`src/rtl/osc_trim_sar.sv`:
```
`default_nettype none
//==============================================================================
// Module   : osc_trim_sar
// Brief    : SAR oscillator trim engine with optional closed-loop +/-1 tracking,
//            measuring osc_clk cycles per (ref_div+1) reference periods.
// Revision : 1.0
//==============================================================================
module osc_trim_sar #(
    parameter int TRIM_W = 16,
    parameter int CNT_W  = 16,
    parameter int DIV_W  = 8,
    parameter int POL    = 1,
    parameter int SETTLE = 1
) (
    input  logic              osc_clk,
    input  logic              rstb,
    input  logic              ref_clk_i,
    input  logic              start_i,
    input  logic              abort_i,
    input  logic              mode_i,
    input  logic [3:0]        from_msb_i,
    input  logic [DIV_W-1:0]  ref_div_i,
    input  logic [CNT_W-1:0]  ref_cnt_i,
    input  logic [CNT_W-1:0]  tol_i,
    output logic [TRIM_W-1:0] trim_o,
    output logic              busy_o,
    output logic              done_o,
    output logic              locked_o,
    output logic              err_o,
    output logic [CNT_W-1:0]  meas_cnt_o,
    output logic              meas_valid_o
);

    typedef enum logic [2:0] {
        S_IDLE   = 3'd0,
        S_ALIGN  = 3'd1,
        S_SETTLE = 3'd2,
        S_MEAS   = 3'd3,
        S_DECIDE = 3'd4,
        S_DONE   = 3'd5,
        S_TRACK  = 3'd6
    } state_t;

    localparam logic [TRIM_W-1:0] TRIM_ONE = TRIM_W'(1);
    localparam logic [TRIM_W-1:0] TRIM_RST = TRIM_ONE << (TRIM_W - 1);
    localparam logic [TRIM_W-1:0] TRIM_MAX = '1;
    localparam logic [CNT_W-1:0]  CNT_ONE  = CNT_W'(1);
    localparam logic [CNT_W-1:0]  CNT_MAX  = '1;
    localparam logic [DIV_W-1:0]  DIV_ONE  = DIV_W'(1);
    localparam logic [1:0]        SETTLE_LD = 2'((SETTLE == 0) ? 0 : SETTLE - 1);
    localparam state_t            S_POSTCHG = (SETTLE == 0) ? S_MEAS : S_SETTLE;

    state_t              state_q;
    logic                ref_meta_q, ref_sync_q, ref_prev_q, ref_edge_q;
    logic [DIV_W-1:0]    win_q;
    logic [CNT_W-1:0]    osc_cnt_q;
    logic [1:0]          settle_q;
    logic [3:0]          bit_q;
    logic                mode_q, track_q;
    logic [DIV_W-1:0]    ref_div_q;
    logic [CNT_W-1:0]    ref_cnt_q, tol_q;
    logic [TRIM_W-1:0]   trim_q;
    logic                busy_q, done_q, locked_q, err_q, meas_valid_q;
    logic [CNT_W-1:0]    meas_cnt_q;

    logic                w_boundary;
    logic [CNT_W-1:0]    w_win_cnt;
    logic [3:0]          w_k;
    logic [TRIM_W-1:0]   w_bit_mask;
    logic                w_keep;
    logic [TRIM_W-1:0]   trim_sar_d;
    logic [CNT_W:0]      w_hi_raw, w_lo_raw;
    logic [CNT_W-1:0]    w_hi, w_lo;
    logic                w_above, w_below, w_step_up, w_step_dn;

    // The first edge in ALIGN always opens a fresh window, whatever win_q holds.
    assign w_boundary = ref_edge_q && ((state_q == S_ALIGN) || (win_q == '0));
    // Report the number of cycles in the window, including the boundary cycle.
    assign w_win_cnt  = (osc_cnt_q == CNT_MAX) ? CNT_MAX : osc_cnt_q + CNT_ONE;
    assign w_k        = ({1'b0, from_msb_i} >= 5'(TRIM_W)) ? 4'(TRIM_W - 1) : from_msb_i;

    assign w_bit_mask = TRIM_ONE << bit_q;
    assign w_keep     = (POL != 0) ? (meas_cnt_q <= ref_cnt_q) : (meas_cnt_q >= ref_cnt_q);
    assign trim_sar_d = (w_keep ? trim_q : (trim_q & ~w_bit_mask)) | (w_bit_mask >> 1);

    assign w_hi_raw   = {1'b0, ref_cnt_q} + {1'b0, tol_q};
    assign w_lo_raw   = {1'b0, ref_cnt_q} - {1'b0, tol_q};
    assign w_hi       = w_hi_raw[CNT_W] ? CNT_MAX : w_hi_raw[CNT_W-1:0];
    assign w_lo       = w_lo_raw[CNT_W] ? '0 : w_lo_raw[CNT_W-1:0];
    assign w_above    = meas_cnt_q > w_hi;
    assign w_below    = meas_cnt_q < w_lo;
    assign w_step_up  = (POL != 0) ? w_below : w_above;
    assign w_step_dn  = (POL != 0) ? w_above : w_below;

    always_ff @(posedge osc_clk or negedge rstb) begin
        if (!rstb) begin
            ref_meta_q <= 1'b0;
            ref_sync_q <= 1'b0;
            ref_prev_q <= 1'b0;
            ref_edge_q <= 1'b0;
            win_q      <= '0;
            osc_cnt_q  <= '0;
        end else begin
            ref_meta_q <= ref_clk_i;
            ref_sync_q <= ref_meta_q;
            ref_prev_q <= ref_sync_q;
            ref_edge_q <= ref_sync_q & ~ref_prev_q;
            if (w_boundary) begin
                win_q <= ref_div_q;
            end else if (ref_edge_q) begin
                win_q <= win_q - DIV_ONE;
            end
            if (w_boundary) begin
                osc_cnt_q <= '0;
            end else if (osc_cnt_q != CNT_MAX) begin
                osc_cnt_q <= osc_cnt_q + CNT_ONE;
            end
        end
    end

    always_ff @(posedge osc_clk or negedge rstb) begin
        if (!rstb) begin
            state_q      <= S_IDLE;
            settle_q     <= '0;
            bit_q        <= '0;
            mode_q       <= 1'b0;
            track_q      <= 1'b0;
            ref_div_q    <= '0;
            ref_cnt_q    <= '0;
            tol_q        <= '0;
            trim_q       <= TRIM_RST;
            busy_q       <= 1'b0;
            done_q       <= 1'b0;
            locked_q     <= 1'b0;
            err_q        <= 1'b0;
            meas_cnt_q   <= '0;
            meas_valid_q <= 1'b0;
        end else begin
            meas_valid_q <= 1'b0;
            if (abort_i) begin
                state_q  <= S_IDLE;
                busy_q   <= 1'b0;
                done_q   <= 1'b0;
                locked_q <= 1'b0;
            end else begin
                case (state_q)
                    S_IDLE, S_DONE: begin
                        if (start_i) begin
                            mode_q    <= mode_i;
                            track_q   <= 1'b0;
                            ref_div_q <= ref_div_i;
                            ref_cnt_q <= ref_cnt_i;
                            tol_q     <= tol_i;
                            bit_q     <= w_k;
                            trim_q    <= TRIM_ONE << w_k;
                            busy_q    <= 1'b1;
                            done_q    <= 1'b0;
                            locked_q  <= 1'b0;
                            err_q     <= 1'b0;
                            state_q   <= S_ALIGN;
                        end
                    end
                    S_ALIGN: begin
                        if (w_boundary) begin
                            settle_q <= SETTLE_LD;
                            state_q  <= S_POSTCHG;
                        end
                    end
                    S_SETTLE: begin
                        if (w_boundary) begin
                            if (settle_q == 2'd0) begin
                                state_q <= S_MEAS;
                            end else begin
                                settle_q <= settle_q - 2'd1;
                            end
                        end
                    end
                    S_MEAS, S_TRACK: begin
                        if (w_boundary) begin
                            meas_cnt_q   <= w_win_cnt;
                            meas_valid_q <= 1'b1;
                            state_q      <= S_DECIDE;
                        end
                    end
                    S_DECIDE: begin
                        settle_q <= SETTLE_LD;
                        if (!track_q) begin
                            trim_q <= trim_sar_d;
                            if (bit_q != 4'd0) begin
                                bit_q   <= bit_q - 4'd1;
                                state_q <= S_POSTCHG;
                            end else begin
                                done_q <= 1'b1;
                                if (mode_q) begin
                                    track_q <= 1'b1;
                                    state_q <= S_TRACK;
                                end else begin
                                    busy_q  <= 1'b0;
                                    state_q <= S_DONE;
                                end
                            end
                        end else if (w_step_up || w_step_dn) begin
                            locked_q <= 1'b0;
                            // A blocked step at either rail leaves trim alone and flags it.
                            if ((w_step_up && trim_q == TRIM_MAX) ||
                                (w_step_dn && trim_q == '0)) begin
                                err_q   <= 1'b1;
                                state_q <= S_TRACK;
                            end else begin
                                trim_q  <= w_step_up ? trim_q + TRIM_ONE : trim_q - TRIM_ONE;
                                state_q <= S_POSTCHG;
                            end
                        end else begin
                            locked_q <= 1'b1;
                            state_q  <= S_TRACK;
                        end
                    end
                    default: state_q <= S_IDLE;
                endcase
            end
        end
    end

    assign trim_o       = trim_q;
    assign busy_o       = busy_q;
    assign done_o       = done_q;
    assign locked_o     = locked_q;
    assign err_o        = err_q;
    assign meas_cnt_o   = meas_cnt_q;
    assign meas_valid_o = meas_valid_q;

endmodule
`default_nettype wire

```
`config.mk`:
```
export PLATFORM = ihp-sg13g2
export DESIGN_NAME = osc_trim_sar
export DESIGN_NICKNAME = d
export VERILOG_FILES = /design/src/rtl/osc_trim_sar.sv
export SDC_FILE = /design/constraint.sdc
export NUM_CORES = 1
export LEC_CHECK = 0
export BUFFER_PORTS_ARGS = -buffer_cell sg13g2_buf_4
export CORE_ASPECT_RATIO = 0.8
export CORE_MARGIN = 20
export CORE_UTILIZATION = 45
export DETAILED_ROUTE_END_ITERATION = 7
export SLEW_MARGIN = 20
export SYNTH_ARGS = -nofsm -noshare
export SYNTH_HDL_FRONTEND = slang
export SYNTH_SLANG_ARGS = --single-unit
```
`constraint.sdc`:
```
create_clock -name osc_clk -period 7.1 [get_ports osc_clk]
set_clock_uncertainty 0.1 [all_clocks]
set_input_delay 2.13 -clock osc_clk [delete_from_list [all_inputs] [get_ports osc_clk]]
set_output_delay 2.13 -clock osc_clk [all_outputs]
set_load 0.005 [all_outputs]
```
==> results of run 1 <==
[power by group]
group	switching, W	internal (W)
registers	0.0000986	0.00107
logic	0.000744	0.000512
clock network	0.000279	0.000672
[final timing paths]
path                                      startpoint               endpoint  slack [ps]  cells past startpoint
worst max-delay path            tol_q[1]$_DFFE_PN0P_  trim_o[9]$_DFFE_PN0P_        3080                     17
worst min-delay path            ref_meta_q$_DFF_PN0_   ref_sync_q$_DFF_PN0_          90                      0
worst max register to register  tol_q[1]$_DFFE_PN0P_  trim_o[9]$_DFFE_PN0P_        3080                     17
worst min register to register  ref_meta_q$_DFF_PN0_   ref_sync_q$_DFF_PN0_          90                      0
max in group asynchronous                       rstb   tol_q[7]$_DFFE_PN0P_        4020                      5
min in group asynchronous                       rstb   win_q[5]$_DFFE_PN0P_        1870                      1
[worst max-delay path: cells and delay by family, from the launching register on]
| family | cells | cell delay [ps] |
|---|---|---|
| muxes | 1 | 190 |
| buffers and inverters | 2 | 400 |
| DFF | 1 | 250 |
| AOI/OAI and AO/OA | 9 | 2300 |
| and+or+nand+nor | 5 | 660 |
[cell type report]
type	count	area, um^2
fill	2388	19400
multi-input combinational	1101	11100
sequential	116	5680
timing repair buffer	197	2050
clock buffer	49	1500
inverter	66	363
clock inverter	12	65.3
[flip-flops by register name (all words and copies together) (netlist names), 2 cells and up]
signal,cells
tol_q,16
settle_q,2
ref_cnt_q,16
osc_cnt_q,16
ref_div_q,8
bit_q,4
meas_cnt_o,16
state_q,3
trim_o,16
win_q,8
[cells in the final DEF, fill, tap and decap left out, types with 3 or more instances in the layout]
master	n
o21ai_1	142
a21oi_1	92
dfrbpq_1	116
buf_8	33
mux2_1	52
buf_4	86
nand3_1	58
or4_1	8
a21o_1	33
nor4_1	21
and4_1	11
nor2_1	138
nand2b_1	41
nor2b_2	3
and3_1	19
inv_1	76
xor2_1	20
or2_1	28
nor3_2	5
a22oi_1	42
nand4_1	19
nor2b_1	34
a221oi_1	47
and2_1	54
or3_1	10
nand2_1	131
nor3_1	42
buf_16	16
xnor2_1	32
nand3b_1	12
buf_1	111
[through the flow]
stage	hold slack [ps]	power (W)	instance area, um^2	util, %	cells
floorplan	83.6	0.00217	18400	-	1417
global placement	85.3	0.00237	19200	47.8	1480
detailed placement	84.2	0.00240	19200	47.8	1480
CTS	89.5	0.00336	20800	51.7	1541
global route	101	0.00356	20800	51.7	1541
finish	89.8	0.00337	20800	51.7	1541
[metal layers]
layer   track usage [%]  part of all wire [%]
Metal4           0.0295                   2.7
Metal3             17.1                    50
Metal2             20.5                    47
Metal5                0                  0.16
[kinds of logic after synthesis]
| group | share of synthesized area [%] |
|---|---|
| buf+inv | 8.98 |
| mux | 5.11 |
| xor+xnor | 4.09 |
| compound gates | 20.2 |
| simple gates | 30.8 |
| flops | 30.8 |
==> run metrics, run 1 <==
register bit total from synthesis=approximately 120; Crit Path Max Fanout=8; status=finished, violations left; Setup WS pre-CTS=roughly 3000 ps; # diodes=0; Worst path slowest cell=a221oi_1; fin crit share=a little under three fifths; antenna violations before repair=0; remaining global-route overflow=0; clock-pin slew on the worst setup and hold paths=20 ps; # port buffers=86; P_leak=~1300 nW; Max transition margin=about three quarters; # Post-CTS Setup Buffers=0; WL Metal2=19,700 um; Die Area=between 50,000 and 60,000 um^2; tapcell count=0; Power Dens Cells=roughly 160 nW/um^2; MaxCap Viol Count=0; count leader, synth=o21ai_1; Metal4 Wirelength=1130 um; # setup viols final=0; largest cells by area after synthesis=dfrbpq_1 (31%), o21ai_1 (7.0%), nor2_1 (5.4%); final hold vios=0; I/O pin cnt=87; ys flop type=dfrbpq_1; Avg Vias per Cell=around 6.6; post-CTS resize count=0; wire length on Metal3=around 21,000 um; vias in the first global route=approximately 10,000; Slew @ Worst Pin=599 ps; DR vias=around 10,000; RSZ-0062 raised after global routing=no; Unique masters post-synth=36; DRT iter0 DRCs=between 500 and 600; CTS Buffer Depth=3; CP Launch Type=register; WL final=between 40,000 and 50,000 um; synthesized area=between 15,000 and 20,000 um^2; VDD IR-drop max=0.00383 V; GPL Wtd Cong=~0.52; drt pass-1 iters=4; worst setup margin=3080 ps; Syn Area/Cell=between 10 and 15 um^2; syn_nets=around 1,500; Initial Util=between 40% and 50%; Syn-to-layout area delta=12.6%; post-DP HPWL=approximately 33,000 um; Die Height=221 um; synth warn=1; Max Slew Vio Count=0; pins over their fanout limit=1; ratio of cells with drive above 1 in the final layout=9.86%; clock root cell=buf_8; Num CTS Buffers=49; critical path class=reg -> reg; Clock Latency Late Sink=approximately 370 ps; gate count of the mapped netlist=between 1,000 and 1,500; Synth area leader=dfrbpq_1; drt wl/cell=between 20 and 30 um; required time worst endpoint=7250 ps; failing checks=max-fanout violations; # DRC=0; htree depth=5; Tmin final=between 4000 and 5000 ps; post-synth top area share=30.8%; largest net degree at the start of global routing=17; Hold WC Path Type=reg -> reg; Largest stage delay, worst path=500 ps; crit-path cells=nand2b_1 -> a221oi_1 -> a21o_2 -> nand3_1 -> a221oi_1 -> o21ai_1 -> buf_1 -> and3_1 -> or4_1 -> nor3_1 -> o21ai_1 -> o21ai_1 -> a221oi_1 -> o21ai_1 -> buf_1 -> mux2_1 -> a21o_1; Worst EP arrival=4180 ps; gr usage total=9.35%; nets@finish=1,581; setup TNS=0 ps; core box area=~40,000 um^2; commonest cells in the netlist=o21ai_1 (142), nor2_1 (138), nand2_1 (131); hold_buf cts=0; Highest Clock Rate=249 MHz; Most common cell on crit path=o21ai_1; Sink Count=around 120; first-pass GRT wire length=66,200 um; TritonCTS clock tree=built; post-route antenna net violation count=0; # rows=between 40 and 50; share of the yosys chip area belonging to registers=between 30% and 40%; Die Wd=between 200 and 300 um; crit path capture type=register
Note: power is estimated with default switching activity, not from simulation.
==> run 2: changes to the inputs <==
- clock period: 7.1 -> 4 ns (I/O delays scaled with it)
==> run 2 against run 1 <==
The run still ends with max-fanout violations unresolved. Maximum frequency rose by 10%. Count of clock-buffer cells in the layout did not move. Sequential cell count did not move. Critical path depth rose by 1. Non-clock buffer count rose by 3. Critical path type unchanged.
==> run metrics, run 2 (synthesis results as in run 1) <==
Fill cells=2,386 (-0.084%); Worst EP arrival=3790 ps (-390 ps); P_leak=1320 nW (-0.34%); post-route antenna net violation count=0 (unchanged); WL final=42,100 um (+0.96%); # diodes=0 (unchanged); Sink Count=116 (unchanged); Die Area=58,900 um^2 (unchanged); Most common cell on crit path=o21ai_1; crit path to=trim_o[11]$_DFFE_PN0P_; Power Dens Cells=288 nW/um^2 (+78%); antenna violations before repair=0 (unchanged); final std cells w/o fill=1,544 (+0.19%); Clock Latency Late Sink=370 ps (about the same); core box area=40,200 um^2 (unchanged); CTS Buffer Depth=3 (unchanged); pins over their fanout limit=1 (unchanged); ratio of cells with drive above 1 in the final layout=10.1% (+0.24 points); Clock power frac=28.2% (about the same); tapcell count=0 (unchanged); placed cell count=1,480 (unchanged); remaining global-route overflow=0 (unchanged); htree depth=5 (unchanged); WL Metal2=19,600 um (-0.46%); fin crit share=91.4% (+35 points); Initial Util=45.9% (unchanged); Die Height=221 um (unchanged); sequential share of power=34.5% (about the same); Highest Clock Rate=274 MHz (+10%); largest net degree at the start of global routing=17 (unchanged); DRT iter0 DRCs=747 (+37%); VDD IR-drop max=0.00581 V (+52%); Slew @ Worst Pin=632 ps (+32.8 ps); clock root cell=buf_8; wire length on Metal3=20,800 um (-0.28%); TritonCTS clock tree=built; Comb pwr share=37.3% (about the same); I/O pin cnt=87 (unchanged); Metal4 Wirelength=1610 um (+42%); clock-pin slew on the worst setup and hold paths=30 ps (about the same); hold_buf cts=0 (unchanged); status=finished, violations left; # DRC=0 (unchanged); setup TNS=0 ps (unchanged); gr usage total=9.52% (+0.17 points); critical path class=reg -> reg; Largest stage delay, worst path=380 ps (-120 ps); drt pass-1 iters=7 (+3); Power Internal=0.00400 W (+78%); first-pass GRT wire length=66,900 um (+1.1%); Syn-to-layout area delta=12.8%; reg2reg end=trim_o[11]$_DFFE_PN0P_; sw frac=33.4% (+0.098 points); Worst path slowest cell=a221oi_1; Num CTS Buffers=49 (unchanged); MaxCap Viol Count=0 (unchanged); final hold vios=0 (unchanged); worst hold margin=94.2 ps (+4.47 ps); nets@finish=1,584 (+0.19%); leading cell type in the layout, fill and taps excluded=o21ai_1; crit path capture type=register; Tmin final=3660 ps (-367 ps); R2R setup slack=340 ps (-2730 ps); failing checks=max-fanout violations; commonest non-fill, non-tap cells in the layout=o21ai_1 (142), nor2_1 (138), nand2_1 (131), dfrbpq_1 (116), buf_1 (110); worst hold stages=0 (unchanged); CP Launch Type=register; Crit Path Max Fanout=8 (unchanged); # rows=47 (unchanged); crit-path cells=nand2b_2 -> a221oi_1 -> a21o_2 -> nand3_1 -> a221oi_1 -> o21ai_1 -> buf_1 -> and3_1 -> or4_1 -> nor3_1 -> o21ai_1 -> o21ai_1 -> a221oi_1 -> o21ai_1 -> buf_2 -> buf_1 -> a21o_1 -> a22oi_1; DR vias=10,400 (+2.0%); drt wl/cell=27.3 um (+0.77%); Max transition margin=74.8% (-1.3 points); RSZ-0062 raised after global routing=no; GPL Wtd Cong=0.518 (-0.50%); crit path launch=ref_cnt_q[0]$_DFFE_PN0P_; reg2reg path depth=18 (+1); Net Switching=0.00200 W (+78%); Die Wd=266 um (unchanged); # port buffers=86 (unchanged); vias in the first global route=10,500 (+0.34%); Final Util=51.8% (+0.072 points); worst r2r src=ref_cnt_q[0]$_DFFE_PN0P_; Hold WC Path Type=reg -> reg; Max Slew Vio Count=0 (unchanged); Avg Vias per Cell=6.76 (+1.8%); post-DP HPWL=33,100 um (+0.80%); required time worst endpoint=4130 ps (-3120 ps); # setup viols final=0 (unchanged); Final Power=0.00600 W (+78%)
[run 2: changes by cell type in the layout (fill, tap and decap cells not counted)]
cell and delta:
buf_1 -1, buf_2 +4
[run 2: worst max-delay path, delay by kind of cell, from the launching register on]
family	cells	cell delay, ps
AO/OA/AOI/OAI	10	2050
buffers and inverters	3	480
flip-flops	1	200
AND/OR/NAND/NOR	5	690
[run 2: area by class of cell]
class                      instances  area, um^2  share of cell area, %
clock buffer                      49        1500                   7.23
clock inverter                    12        65.3                  0.314
inverter                          66         363                   1.74
multi-input combinational       1101       11100                   53.4
sequential                       116        5680                   27.3
timing repair buffer             200        2080                   10.0
[run 2: metal layers]
metal | GRT usage (%) | vias to the layer above | share of wire, %
Metal1 | - | 5268 | -
Metal2 | 21.0 | 4807 | 47
Metal3 | 17.1 | 342 | 49
Metal4 | 0.236 | 20 | 3.8
Metal5 | 0.0888 | - | 0.34
[run 2: how the worst min path moves through the flow]
stage | from | end | slack, ps
after floorplan | ref_meta_q$_DFF_PN0_ | ref_sync_q$_DFF_PN0_ | 80
after global placement | ref_meta_q$_DFF_PN0_ | ref_sync_q$_DFF_PN0_ | 90
after detailed placement | ref_meta_q$_DFF_PN0_ | ref_sync_q$_DFF_PN0_ | 80
after CTS | ref_meta_q$_DFF_PN0_ | ref_sync_q$_DFF_PN0_ | 90
after global routing | ref_sync_q$_DFF_PN0_ | ref_prev_q$_DFF_PN0_ | 100
final | ref_meta_q$_DFF_PN0_ | ref_sync_q$_DFF_PN0_ | 90
[run 2: power groups by stage]
stage               clock [W]  sequential, W  combinational [W]
global route          0.00178        0.00210            0.00245
detailed placement          0        0.00208            0.00218
floorplan                   0        0.00197            0.00187
global placement            0        0.00208            0.00214
finish                0.00169        0.00207            0.00224
CTS                   0.00171        0.00207            0.00219
[run 2: timing repair]
item / 4_1_cts / 5_1_grt
setup buffers: 0 / 3
hold endpoints to repair: 0 / 0
gates resized for setup: 0 / 0
setup endpoints to repair: 0 / 12
[run 2: metrics by stage]
step	setup WS (ps)	area [um^2]
2_1_floorplan	1210	18400
3_3_place_gp	518	19200
3_5_place_dp	306	19200
4_1_cts	275	20800
5_1_grt	62.3	20800
6_report	345	20800
==> run 3: changes to the inputs <==
--- a/config.mk
+++ b/config.mk
@@ -11,4 +11,5 @@
 export CORE_UTILIZATION = 45
 export DETAILED_ROUTE_END_ITERATION = 7
+export PLACE_DENSITY = 0.65
 export SLEW_MARGIN = 20
 export SYNTH_ARGS = -nofsm -noshare
==> constraint.sdc (replaced) <==
create_clock -name osc_clk -period 3.1 [get_ports osc_clk]
set_clock_uncertainty 0.1 [all_clocks]
set_input_delay 0.93 -clock osc_clk [delete_from_list [all_inputs] [get_ports osc_clk]]
set_output_delay 0.93 -clock osc_clk [all_outputs]
set_load 0.05 [all_outputs]
==> run 3 against run 2 <==
The run still ends with max-fanout violations unresolved. First-iteration DRC count is 24% lower. Clock power up 29%. Die area unchanged. Worst hold slack worse by 2.4 ps. Cell count rose by 9.6%. Wire length rose by 3.7%. Cell area rose by 7.1%. Sequential power rose by 29%. Total power rose by 40%. Via count grew 4.2%. Maximum frequency rose by 18%.
==> run metrics, run 3 (synthesis results as in run 1) <==
CP Launch Type=register; gr usage total=9.67% (+0.16 points); critical path class=reg -> reg; hold_buf cts=0 (unchanged); DR vias=10,900 (+4.2%); Highest Clock Rate=324 MHz (+18%); tapcell count=0 (unchanged); Max transition margin=85.1% (+10 points); Initial Util=45.9% (unchanged); clock root cell=buf_8; Crit Path Max Fanout=5 (-3); # setup viols final=0 (unchanged); final hold vios=0 (unchanged); crit-path cells=nand2b_1 -> a221oi_1 -> a21o_2 -> buf_8 -> a21oi_2 -> o21ai_1 -> mux2_1 -> a221oi_1 -> inv_1 -> a221oi_1 -> nor4_2 -> o21ai_1 -> buf_2 -> buf_1 -> mux2_1 -> nor3_1 -> a221oi_1 -> o21ai_1; drt wl/cell=25.8 um (-5.4%); WL final=43,700 um (+3.7%); # port buffers=86 (unchanged); post-DP HPWL=34,000 um (+2.7%); Die Area=58,900 um^2 (unchanged); P_leak=1230 nW (-6.4%); # diodes=0 (unchanged); drt pass-1 iters=5 (-2); Num CTS Buffers=49 (unchanged); first-pass GRT wire length=68,400 um (+2.2%); Largest stage delay, worst path=250 ps (-130 ps); ratio of cells with drive above 1 in the final layout=12.9% (+2.8 points); pins over their fanout limit=1 (unchanged); clock-pin slew on the worst setup and hold paths=20 ps (about the same); Most common cell on crit path=a221oi_1; largest net degree at the start of global routing=17 (unchanged); setup TNS=0 ps (unchanged); I/O pin cnt=87 (unchanged); Slew @ Worst Pin=374 ps (-258 ps); Fill cells=2,380 (-0.25%); Die Wd=266 um (unchanged); fin crit share=99.6% (+8.3 points); post-route antenna net violation count=0 (unchanged); leading cell type in the layout, fill and taps excluded=buf_1; htree depth=5 (unchanged); commonest non-fill, non-tap cells in the layout=buf_1 (216), o21ai_1 (142), nor2_1 (137), nand2_1 (131), dfrbpq_1 (112); core box area=40,200 um^2 (unchanged); status=finished, violations left; antenna violations before repair=0 (unchanged); CTS Buffer Depth=3 (unchanged); remaining global-route overflow=0 (unchanged); # DRC=0 (unchanged); Setup WS pre-CTS=-109 ps (-415 ps); failing checks=max-fanout violations; TritonCTS clock tree=built; Tmin final=3090 ps (-567 ps); worst setup margin=11.4 ps (-333 ps); MaxCap Viol Count=0 (unchanged); nets@finish=1,732 (+9.3%); Clock Latency Late Sink=370 ps (about the same); GPL Wtd Cong=0.516 (-0.35%); DRT iter0 DRCs=564 (-24%); crit path capture type=register; VDD IR-drop max=0.0113 V (+94%); Die Height=221 um (unchanged); Max Slew Vio Count=0 (unchanged); Hold WC Path Type=reg -> reg; Power Dens Cells=377 nW/um^2 (+31%); Syn-to-layout area delta=20.8%; Avg Vias per Cell=6.43 (-4.9%); Worst path slowest cell=a221oi_1; vias in the first global route=10,800 (+2.7%); Sink Count=116 (unchanged); required time worst endpoint=3230 ps (-900 ps); # rows=47 (unchanged); Worst EP arrival=3210 ps (-580 ps); RSZ-0062 raised after global routing=yes
[run 3: cell types whose count changed in the layout (fill, tap and decap cells not counted), sizes merged]
cell / previous run / this run
buf: 249 / 397
[run 3: final cells by class]
type / instances / area, um^2 / area share (%)
multi-input cells: 1101 / 11200 / 50.3
flip-flops and latches: 116 / 5690 / 25.5
repair buffers: 348 / 3450 / 15.5
clock buffers: 49 / 1500 / 6.75
inverters: 66 / 363 / 1.63
clock inverters: 12 / 65.3 / 0.293
[run 3: path summary, 6_finish.rpt]
check                                         startpoint                   endpoint  slack (ps)  cells past startpoint
worst max register to register  ref_cnt_q[1]$_DFFE_PN0P_     trim_o[13]$_DFFE_PN0P_          10                     18
worst min-delay path                ref_meta_q$_DFF_PN0_       ref_sync_q$_DFF_PN0_          90                      0
worst min register to register      ref_meta_q$_DFF_PN0_       ref_sync_q$_DFF_PN0_          90                      0
worst max-delay path            ref_cnt_q[1]$_DFFE_PN0P_     trim_o[13]$_DFFE_PN0P_          10                     18
max in group asynchronous                           rstb  ref_cnt_q[13]$_DFFE_PN0P_        1540                      4
min in group asynchronous                           rstb     meas_valid_o$_DFF_PN0_         780                      2
[run 3: power breakdown]
| group | total [W] | internal (W) | switching (W) |
|---|---|---|---|
| Clock | 0.00218 | 0.00154 | 0.000641 |
| Sequential | 0.00266 | 0.00245 | 0.000213 |
| Combinational | 0.00357 | 0.00160 | 0.00197 |
| Total | 0.00841 | 0.00559 | 0.00282 |
[run 3: through the flow]
step | utilization (%) | std cells | total power [W] | hold WS (ps) | cell area, um^2
final | 55.5 | 1692 | 0.00841 | 91.8 | 22300
after floorplan | - | 1417 | 0.00505 | 83.6 | 18400
after detailed placement | 49.9 | 1579 | 0.00582 | 84.2 | 20000
after global placement | 49.9 | 1579 | 0.00577 | 85.7 | 20000
after global routing | 55.5 | 1692 | 0.00885 | 101 | 22300
after CTS | 54.0 | 1649 | 0.00806 | 91.9 | 21700
[run 3: layer usage]
layer,part of all wire [%],wire (um),global-route usage [%]
Metal5,0.38,167,0
Metal4,3.9,1710,0.221
Metal3,50,21600,17.8
Metal2,46,20200,21.0
[run 3: timing repair]
item / CTS / global route
setup endpoints to repair: 16 / 18
pin swaps: 8 / 44
hold endpoints to repair: 0 / 0
setup buffers: 9 / 45
gates resized for setup: 6 / 45
[run 3: worst max-delay path, delay by kind of cell (launching register included)]
family / cells / cell delay (ps)
mux: 2 / 430
buf+inv: 4 / 490
simple gates: 3 / 320
compound gates: 9 / 1410
flops: 1 / 190
